**src/rtl/vend_pkg.sv**
```systemverilog
// Shared types and helpers for the coin credit accumulator: the refund FSM
// states, default denominations and the greedy "largest coin that fits" search.
package vend_pkg;

   typedef enum logic [1:0] {
      IDLE   = 2'd0,
      RF_SEL = 2'd1,
      RF_GAP = 2'd2
   } state_t;

   // Default denominations, channel 0 holds the largest coin.
   localparam int QUARTER = 25;
   localparam int DIME    = 10;
   localparam int NICKEL  = 5;

   // Fixed-size search table: channels beyond the instance's NUM_COINS are
   // disabled via the enable mask. Credit and coin values must fit VAL_W bits.
   localparam int MAX_COINS = 8;
   localparam int IDX_W     = 3;
   localparam int VAL_W     = 16;

   typedef struct packed {
      logic             valid;
      logic [IDX_W-1:0] idx;
   } fit_t;

   // Lowest enabled index whose value does not exceed credit. Denominations
   // descend with index, so this is the largest coin that still fits.
   function automatic fit_t largest_fit(input logic [VAL_W-1:0]                credit,
                                        input logic [MAX_COINS-1:0][VAL_W-1:0] vals,
                                        input logic [MAX_COINS-1:0]            en);
      fit_t f;
      f = '0;
      for (int i = MAX_COINS - 1; i >= 0; i--) begin
         if (en[i] && (vals[i] <= credit)) begin
            f.valid = 1'b1;
            f.idx   = IDX_W'(i);
         end
      end
      return f;
   endfunction

endpackage

```
**src/rtl/coin_edge_detect.sv**
```systemverilog
// Rising-edge detector for the coin sensor levels. The history register resets
// to all ones so a coin that is already high when reset releases is ignored.
module coin_edge_detect #(
   parameter int W = 3
) (
   input  logic         clk_i,
   input  logic         rst_i,
   input  logic [W-1:0] coin_i,
   output logic [W-1:0] edge_o
);

   logic [W-1:0] coin_q;

   // Previous-cycle sensor levels, sampled in every state.
   always_ff @(posedge clk_i or posedge rst_i) begin
      if (rst_i) coin_q <= '1;
      else       coin_q <= coin_i;
   end

   assign edge_o = coin_i & ~coin_q;

endmodule

```
**src/rtl/coin_credit_accumulator.sv**
```systemverilog
// Coin credit accumulator: counts coin insertions into a saturating credit
// register, services vend debits with ok/fail pulses and returns credit as
// one-hot coin-eject pulses (largest coin first) through a small refund FSM.
module coin_credit_accumulator
   import vend_pkg::*;
#(
   parameter int                         NUM_COINS  = 3,
   parameter int                         CNT_W      = 10,
   parameter logic [NUM_COINS*CNT_W-1:0] COIN_VAL   = {CNT_W'(NICKEL), CNT_W'(DIME), CNT_W'(QUARTER)},
   parameter int                         MAX_CREDIT = 1000
) (
   input  logic                 clk,
   input  logic                 resetCount,
   input  logic [NUM_COINS-1:0] coin_in,
   input  logic                 debit_req,
   input  logic [CNT_W-1:0]     debit_amt,
   input  logic                 refund_req,
   output logic [CNT_W-1:0]     outCount,
   output logic                 debit_ok,
   output logic                 debit_fail,
   output logic                 overflow,
   output logic                 coin_reject,
   output logic [NUM_COINS-1:0] refund_coin,
   output logic                 refund_done,
   output logic                 busy
);

   // Two guard bits so credit + a full set of simultaneous coins cannot wrap
   // before the saturation compare.
   localparam int SUM_W = CNT_W + 2;

   state_t                 state_q, state_d;
   logic [CNT_W-1:0]       cnt_q, cnt_d;
   logic                   ok_q, ok_d;
   logic                   fail_q, fail_d;
   logic                   ovf_q, ovf_d;
   logic                   rej_q, rej_d;
   logic [NUM_COINS-1:0]   rc_q, rc_d;
   logic                   done_q, done_d;

   logic [NUM_COINS-1:0]        coin_edge;
   logic [SUM_W-1:0]            add;
   logic [SUM_W-1:0]            deb;
   logic [SUM_W-1:0]            nxt;
   logic [MAX_COINS-1:0][VAL_W-1:0] fit_vals;
   logic [MAX_COINS-1:0]        fit_en;
   fit_t                        fit;
   logic [VAL_W-1:0]            sel_val;

   coin_edge_detect #(.W(NUM_COINS)) u_edge (
      .clk_i  (clk),
      .rst_i  (resetCount),
      .coin_i (coin_in),
      .edge_o (coin_edge)
   );

   // Spread the packed denomination parameter into the fixed search table.
   for (genvar g = 0; g < MAX_COINS; g++) begin : g_fit
      if (g < NUM_COINS) begin : g_on
         assign fit_vals[g] = VAL_W'(COIN_VAL[g*CNT_W +: CNT_W]);
         assign fit_en[g]   = 1'b1;
      end else begin : g_off
         assign fit_vals[g] = '0;
         assign fit_en[g]   = 1'b0;
      end
   end

   assign fit     = largest_fit(VAL_W'(cnt_q), fit_vals, fit_en);
   assign sel_val = fit_vals[fit.idx];

   // Total value of all coins whose edge arrived this cycle.
   always_comb begin
      add = '0;
      for (int i = 0; i < NUM_COINS; i++) begin
         if (coin_edge[i]) add = add + SUM_W'(COIN_VAL[i*CNT_W +: CNT_W]);
      end
   end

   // Next-state, credit update and pulse generation.
   always_comb begin
      state_d = state_q;
      cnt_d   = cnt_q;
      ok_d    = 1'b0;
      fail_d  = 1'b0;
      ovf_d   = 1'b0;
      rej_d   = 1'b0;
      rc_d    = '0;
      done_d  = 1'b0;
      deb     = '0;
      nxt     = '0;

      case (state_q)
         IDLE: begin
            // Debit is judged against credit before this cycle's coins land.
            if (debit_req) begin
               if (debit_amt <= cnt_q) begin
                  ok_d = 1'b1;
                  deb  = SUM_W'(debit_amt);
               end else begin
                  fail_d = 1'b1;
               end
            end
            nxt = SUM_W'(cnt_q) - deb + add;
            if (nxt > SUM_W'(MAX_CREDIT)) begin
               cnt_d = CNT_W'(MAX_CREDIT);
               ovf_d = 1'b1;
            end else begin
               cnt_d = nxt[CNT_W-1:0];
            end
            // A debit in the same cycle wins; the refund level retries later.
            if (refund_req && !debit_req) state_d = RF_SEL;
         end

         RF_SEL: begin
            if (fit.valid) begin
               for (int i = 0; i < NUM_COINS; i++) rc_d[i] = (int'(fit.idx) == i);
               cnt_d   = cnt_q - sel_val[CNT_W-1:0];
               state_d = RF_GAP;
            end else begin
               // Nothing fits: any sub-nickel remainder stays as credit.
               done_d  = 1'b1;
               state_d = IDLE;
            end
         end

         RF_GAP: state_d = RF_SEL;

         default: state_d = IDLE;
      endcase

      // During a refund coins are bounced and vends refused.
      if (state_q != IDLE) begin
         if (|coin_edge) rej_d  = 1'b1;
         if (debit_req)  fail_d = 1'b1;
      end
   end

   // State, credit and registered pulse outputs; reset drops everything at once.
   always_ff @(posedge clk or posedge resetCount) begin
      if (resetCount) begin
         state_q <= IDLE;
         cnt_q   <= '0;
         ok_q    <= 1'b0;
         fail_q  <= 1'b0;
         ovf_q   <= 1'b0;
         rej_q   <= 1'b0;
         rc_q    <= '0;
         done_q  <= 1'b0;
      end else begin
         state_q <= state_d;
         cnt_q   <= cnt_d;
         ok_q    <= ok_d;
         fail_q  <= fail_d;
         ovf_q   <= ovf_d;
         rej_q   <= rej_d;
         rc_q    <= rc_d;
         done_q  <= done_d;
      end
   end

   assign outCount    = cnt_q;
   assign debit_ok    = ok_q;
   assign debit_fail  = fail_q;
   assign overflow    = ovf_q;
   assign coin_reject = rej_q;
   assign refund_coin = rc_q;
   assign refund_done = done_q;
   assign busy        = (state_q != IDLE);

endmodule

```
**config.mk**
```make
export PLATFORM = ihp-sg13g2
export DESIGN_NAME = coin_credit_accumulator
export DESIGN_NICKNAME = d
export VERILOG_FILES = /design/src/rtl/vend_pkg.sv /design/src/rtl/coin_edge_detect.sv /design/src/rtl/coin_credit_accumulator.sv
export SDC_FILE = /design/constraint.sdc
export NUM_CORES = 1
export LEC_CHECK = 0
export ABC_CLOCK_PERIOD_IN_PS = 3600
export BUFFER_PORTS_ARGS = -buffer_cell sg13g2_buf_2
export CAP_MARGIN = 20
export CORE_UTILIZATION = 45
export DETAILED_ROUTE_END_ITERATION = 8
export PLACE_DENSITY_LB_ADDON = 0.3
export SYNTH_ARGS = -nofsm -noshare
export SYNTH_HDL_FRONTEND = slang
export SYNTH_SLANG_ARGS = --single-unit
```
**constraint.sdc**
```tcl
create_clock -name clk -period 3.6 [get_ports clk]
set_clock_uncertainty 0.1 [all_clocks]
set_input_delay 0.36 -clock clk [delete_from_list [all_inputs] [get_ports clk]]
set_output_delay 0.36 -clock clk [all_outputs]
set_load 0.05 [all_outputs]
```
==> results of run 1 <==
-- path summary, 6_finish.rpt --
kind | end | slack (ps) | cells past startpoint
worst max-delay path | outCount[5] | 330 | 15
worst min-delay path | state_q[0] | 180 | 1
worst max register to register | outCount[5] | 330 | 15
worst min register to register | state_q[0] | 180 | 1
max in group asynchronous | outCount[6] | 2500 | 4
min in group asynchronous | outCount[0] | 400 | 2
-- cells in the mapped netlist, drive strengths merged --
cell | count | area, um^2
nand2b | 13 | 129
o21ai | 52 | 472
and4 | 3 | 43.5
xor2 | 10 | 145
nand3b | 6 | 76.2
and2 | 16 | 145
nor4 | 9 | 131
nor2 | 50 | 367
a221oi | 16 | 232
dfrbpq | 23 | 1130
buf | 41 | 455
a22oi | 19 | 206
a21o | 8 | 102
nand2 | 45 | 330
or3 | 1 | 12.7
nor2b | 13 | 118
or4 | 3 | 43.5
mux2 | 6 | 109
a21oi | 52 | 483
xnor2 | 24 | 348
nand3 | 23 | 209
inv | 28 | 152
nor3 | 19 | 180
nand4 | 10 | 109
or2 | 6 | 54.4
-- worst register-to-register path: cells and delay by family, from the launching register on --
family | cells | stage delay, ps
AO/OA/AOI/OAI | 10 | 1910
AND/OR/NAND/NOR | 3 | 410
flip-flops | 1 | 300
multiplexers | 1 | 220
buffers and inverters | 1 | 150
-- stage by stage --
stage / std cells / setup WS (ps) / power [W]
2_1_floorplan: 496 / 583 / 0.00192
3_5_place_dp: 530 / 189 / 0.00225
6_report: 538 / 329 / 0.00238
5_1_grt: 538 / 5.22 / 0.00260
3_3_place_gp: 530 / 308 / 0.00222
4_1_cts: 536 / 322 / 0.00236
-- flip-flops by register name, summed over array words and instances (netlist names) --
register       count
outCount          10
refund_done        1
debit_ok           1
coin_reject        1
u_edge.coin_q      3
state_q            2
debit_fail         1
refund_coin        3
overflow           1
-- final cells by class --
cell class / count / share of cell area [%]
clock buffers: 5 / 1.20
clock inverters: 1 / 0.0903
inverters: 28 / 2.53
multi-input cells: 404 / 67.1
flip-flops and latches: 23 / 18.7
repair buffers: 77 / 10.4
-- layout by cell type, fill, tap and decap left out, types with 19 or more instances in the layout --
| cell | Yosys | final |
|---|---|---|
| sg13g2_a21oi_1 | 50 | 50 |
| sg13g2_a22oi_1 | 19 | 19 |
| sg13g2_buf_1 | 11 | 41 |
| sg13g2_buf_2 | 16 | 36 |
| sg13g2_dfrbpq_1 | 23 | 23 |
| sg13g2_inv_1 | 28 | 29 |
| sg13g2_nand2_1 | 44 | 44 |
| sg13g2_nand3_1 | 23 | 23 |
| sg13g2_nor2_1 | 49 | 49 |
| sg13g2_o21ai_1 | 52 | 52 |
| sg13g2_xnor2_1 | 24 | 24 |
-- cells by family (layout without fill, tap and decap cells) --
family / count (synthesis) / count (layout) / synth area share, %
simple gates: 217 / 217 / 33.7
xor+xnor: 34 / 34 / 8.54
buf+inv: 69 / 111 / 10.5
flops: 23 / 23 / 19.5
mux: 6 / 6 / 1.88
compound gates: 147 / 147 / 25.9
-- power by group through the flow --
stage / registers, W / logic, W / clock network, W
3_5_place_dp: 0.000554 / 0.00169 / 0
3_3_place_gp: 0.000553 / 0.00167 / 0
4_1_cts: 0.000551 / 0.00169 / 0.000116
5_1_grt: 0.000561 / 0.00191 / 0.000128
2_1_floorplan: 0.000642 / 0.00127 / 0
6_report: 0.000548 / 0.00172 / 0.000113
-- per-layer routing --
metal | part of all wire [%] | wire length (um)
Metal5 | 0 | 0
Metal4 | 6.2 | 834
Metal3 | 46 | 6200
Metal2 | 48 | 6470
==> results.cfg, run 1 <==
[outcome]
run_status = finished clean

[synth]
ys_ff_latch = 23
syn-num-nets = 513
ys_warn_count = 1
post_synth_inst_count = 496
cell_area_after_synthesis_mm2 = 0.00578
avgSynthCellArea_um2 = 11.7
synth-seq-area-share_pct = 19.5
synth_cell_type_count = 34

[timing]
worst_max_slew_pin_slew_ps = 375
slew_violations = 0
post-route-min-period_ps = 3270
min_period_over_period_pct = 90.9
whs_ps = 181
fmaxAchievable_ghz = 0.306
fanout_violations = 0
grt_setup_unrepaired = no
setup_total_negative_slack_ps = 0
setup-violations-final = 0
worst_slew_margin_rel_pct = 85.0
hold_viol_final = 0

[detailed_routing]
dr_iter_0_viols = 326
drtPass1Iterations = 4
avgRoutedWirePerCell_um = 25.1
ant_nets = 0
num_vias = 3683
vias_per_cell = 6.85
drt_drc_violations_left = 0
wirelength_mm = 13.5

[die]
core_region_area_mm2 = 0.0124
tapcell.inserted = 0
die_height_um = 148
start_util_pct = 46.7
pin_count = 36
die_w_um = 148
placementRows = 29
dieArea_mm2 = 0.0220

[cells_and_area]
post_route_cells_drive_above_1_share_pct = 9.48
utilization_pct = 48.7
layout.cell_area.non_filler_mm2 = 0.00603
layout.filler_cells = 820
multi_input_comb_area_mm2 = 0.00404
finalNetCount = 556
area.sequential_mm2 = 0.00113
area_growth_pct = 4.27
antenna-diode-count = 0

[global_route]
busiest_layer_in_global_routing = Metal2
gr_overflow_total = 0
grt_util_metal4_pct = 0.588
metal2_usage_pct = 20.5
gr-usage-metal3_pct = 13.6
first_global_vias = 3471
grt_pass1_wl_mm = 21.7
grt_util_all_layers_pct = 8.46
largest_net_degree_at_the_start_of_global_routing = 9
grt_antenna_before_repair = 0

[worst_setup_path]
timing.rr.start = outCount[2]
startpoint_type = flop
worstPathCellList = nand2b_1 -> a21oi_1 -> a221oi_1 -> a21o_1 -> a21o_1 -> buf_2 -> a21oi_1 -> a221oi_1 -> nor2_1 -> a221oi_1 -> mux2_1 -> a221oi_1 -> a21oi_2 -> nand2b_2 -> a221oi_1
startpoint = outCount[2]
critical_path.most_common_cell = sg13g2_a221oi_1
cp-end-kind = flop
worstSetupPathType = flop to flop
cp.arrival_ps = 3210
critical_path.slowest_cell = sg13g2_a221oi_1
critical_path.n_buffers_inverters = 1
worst_ep_required_time_ps = 3540
largest_delay_contributor_family_on_the_critical_path = compound AO/OA/AOI/OAI gates
worstPathMaxFanout = 8
slowest_cell_delay_on_critical_path_ps = 320

[power]
pwr-share-clk_pct = 4.7
cellLeakagePower_nw = 409
power_switching_share_pct = 51.2
worst_ir_drop_vdd_v = 0.0114
power.density_cell_area_mw_per_mm2 = 395
p_int_w = 0.00116
pwr-share-seq_pct = 23.0
comb_power_share_pct = 72.2
switchingPower_w = 0.00122

[clock_network]
clk_pin_slew_ps = 50
cts.htree.levels = 2
cts.sinks = 23
cts_buffers = 5
cts_hold_buffers = 0
post_cts.resized_instances = 0
cts_tree = done
max-clock-path-buffers = 2
cts_post_setup_buffers_inserted = 0
cts_root_buf = sg13g2_buf_4
clk_latency_ps = 190

[placement]
gp_congestion = 0.480
placed_area_mm2 = 0.00593
place_hpwl_mm = 11.0
buffers_added_on_ports = 35

[hold_path]
worstHoldStart = state_q[0]
hold_path_class = flop to flop

[job]
cap_violations = 0
No activity file was read; power rests on OpenSTA's default activity.
==> run 2, diff against run 1 <==
--- a/config.mk
+++ b/config.mk
@@ -8,7 +8,7 @@
 export ABC_CLOCK_PERIOD_IN_PS = 3600
 export BUFFER_PORTS_ARGS = -buffer_cell sg13g2_buf_2
 export CAP_MARGIN = 20
-export CORE_UTILIZATION = 45
+export CORE_UTILIZATION = 34
 export DETAILED_ROUTE_END_ITERATION = 8
 export PLACE_DENSITY_LB_ADDON = 0.3
 export SYNTH_ARGS = -nofsm -noshare
==> run 2 against run 1 <==
Compared with the run above:
- via count is 0.24% lower
- routed wire length is 3.6% higher
- first-iteration DRC count is 3.4% higher
- non-clock buffer count is 5 higher
- largest cell class unchanged
- sequential power hardly changed
- critical path type unchanged
- die area is 24% higher
==> results.cfg, run 2 (synthesis results as in run 1) <==
[clock_network]
cts.htree.levels = 2
cts_tree = done
cts.sinks = 23
post_cts.resized_instances = 0
clk_pin_slew_ps = 50
cts_buffers = 5
cts_root_buf = sg13g2_buf_4
clk_latency_ps = 190
max-clock-path-buffers = 2

[timing]
worst_slew_margin_rel_pct = 83.9
hold_viol_final = 0
slew_violations = 0
worst_max_slew_pin_slew_ps = 403
min_period_over_period_pct = 88.0
setup-violations-final = 0
fin_ws_ps = 433
setup_total_negative_slack_ps = 0
post-route-min-period_ps = 3170
grt_setup_unrepaired = no
fanout_violations = 0
fmaxAchievable_ghz = 0.316
whs_ps = 179

[placement]
dpl_worst_slack_ps = 139
gp_congestion = 0.525
placed_area_mm2 = 0.00597
buffers_added_on_ports = 35
place_hpwl_mm = 11.5

[worst_setup_path]
critical_path.slowest_cell = sg13g2_a221oi_1
startpoint_type = flop
slowest_cell_delay_on_critical_path_ps = 250
worstSetupPathType = flop to flop
critical_path.n_buffers_inverters = 5
worstPathMaxFanout = 8
r2r_setup_slack_ps = 430
critical_path.reg2reg.endpoint = outCount[3]
reg2reg_depth = 19
cp-end-kind = flop
worst_ep_required_time_ps = 3560
cp.arrival_ps = 3120
worstPathCellList = buf_1 -> nor2b_1 -> nor3_2 -> and4_1 -> and2_1 -> a21o_1 -> buf_1 -> buf_1 -> nand2_1 -> a22oi_1 -> o21ai_1 -> a221oi_1 -> mux2_1 -> a221oi_1 -> buf_2 -> buf_2 -> a21oi_1 -> nor2b_1 -> o21ai_1
timing.rr.start = outCount[3]
critical_path.most_common_cell = sg13g2_buf_1
largest_delay_contributor_family_on_the_critical_path = compound AO/OA/AOI/OAI gates

[cells_and_area]
multi_input_comb_area_mm2 = 0.00404
antenna-diode-count = 0
layout.cell_area.non_filler_mm2 = 0.00606
commonest_non_fill_non_tap_cells_in_the_layout = sg13g2_o21ai_1 (52), sg13g2_a21oi_1 (50), sg13g2_nor2_1 (49), sg13g2_buf_1 (45), sg13g2_nand2_1 (44)
post_route_cells_drive_above_1_share_pct = 9.58
layout.filler_cells = 1156
finalNetCount = 561
area.sequential_mm2 = 0.00113
area_growth_pct = 4.93
layout_commonest_cell = sg13g2_o21ai_1
largest_reg_flops = 10

[power]
power_switching_share_pct = 51.2
fin_total_pwr_w = 0.00240
worst_ir_drop_vdd_v = 0.00624
power.density_cell_area_mw_per_mm2 = 396
pwr-share-seq_pct = 22.8
comb_power_share_pct = 72.4
p_int_w = 0.00117
pwr-share-clk_pct = 4.8
cellLeakagePower_nw = 679
switchingPower_w = 0.00123

[die]
placementRows = 34
core_region_area_mm2 = 0.0167
die_height_um = 165
pin_count = 36
dieArea_mm2 = 0.0273
tapcell.inserted = 0
start_util_pct = 34.6
die_w_um = 165

[global_route]
largest_net_degree_at_the_start_of_global_routing = 9
gr_overflow_total = 0
grt_util_all_layers_pct = 6.91
first_global_vias = 3538
grt_antenna_before_repair = 0
grt_pass1_wl_mm = 22.0

[job]
cap_violations = 0

[detailed_routing]
num_vias = 3674
ant_nets = 0
drtPass1Iterations = 4
wirelength_mm = 14.0
avgRoutedWirePerCell_um = 25.8
drt_drc_violations_left = 0
vias_per_cell = 6.77
dr_iter_0_viols = 337

[hold_path]
hold-path-cell-count = 1
worstHoldStart = state_q[0]
hold_path_class = flop to flop
hold_end = state_q[0]

[outcome]
run_status = finished clean
## run 2: cell types whose count changed in the layout (fill, tap and decap cells not counted), sizes merged
cell  delta
buf      +5
## run 2: metrics by stage
| stage | instances | utilization [%] |
|---|---|---|
| floorplan | 496 | - |
| global placement | 535 | 35.7 |
| detailed placement | 535 | 35.7 |
| CTS | 541 | 36.2 |
| global route | 543 | 36.3 |
| finish | 543 | 36.3 |
## run 2: repair_timing
| action | 4_1_cts | 5_1_grt |
|---|---|---|
| setup buffers | 0 | 2 |
| hold buffers | 0 | 0 |
| hold endpoints to repair | 0 | 0 |
| setup endpoints to repair | 0 | 1 |
## run 2: how the worst max path moves through the flow
| stage | endpoint | cells after the start | from |
|---|---|---|---|
| final | outCount[3] | 19 | outCount[3] |
| after global routing | outCount[5] | 18 | outCount[3] |
| after CTS | outCount[5] | 17 | outCount[3] |
| after detailed placement | outCount[5] | 17 | debit_amt[9] |
| after global placement | outCount[5] | 16 | debit_amt[9] |
| after floorplan | outCount[5] | 18 | outCount[9] |
## run 2: cell type report
| class | instances | share of cell area, % |
|---|---|---|
| multi-input cells | 404 | 66.7 |
| flip-flops and latches | 23 | 18.6 |
| repair buffers | 82 | 10.9 |
| inverters | 28 | 2.51 |
| clock buffers | 5 | 1.20 |
| clock inverters | 1 | 0.0898 |
## run 2: layer usage
metal	GRT usage, %	routed length [um]	up-vias
Metal1	-	-	1853
Metal2	17.2	7030	1703
Metal3	11.1	6340	118
Metal4	0.0169	621	0
Metal5	0	0	-
## run 2: power groups by stage
stage	Clock [W]	Combinational, W	Sequential, W
after floorplan	0	0.00127	0.000642
after global placement	0	0.00170	0.000556
after detailed placement	0	0.00172	0.000552
after CTS	0.000120	0.00172	0.000550
after global routing	0.000129	0.00192	0.000561
final	0.000116	0.00174	0.000547
## run 2: worst register-to-register path: cells and delay by family (launching register included)
| kind | cells | stage delay (ps) |
|---|---|---|
| compound gates | 7 | 910 |
| buf+inv | 5 | 800 |
| flops | 1 | 220 |
| mux | 1 | 230 |
| simple gates | 6 | 780 |
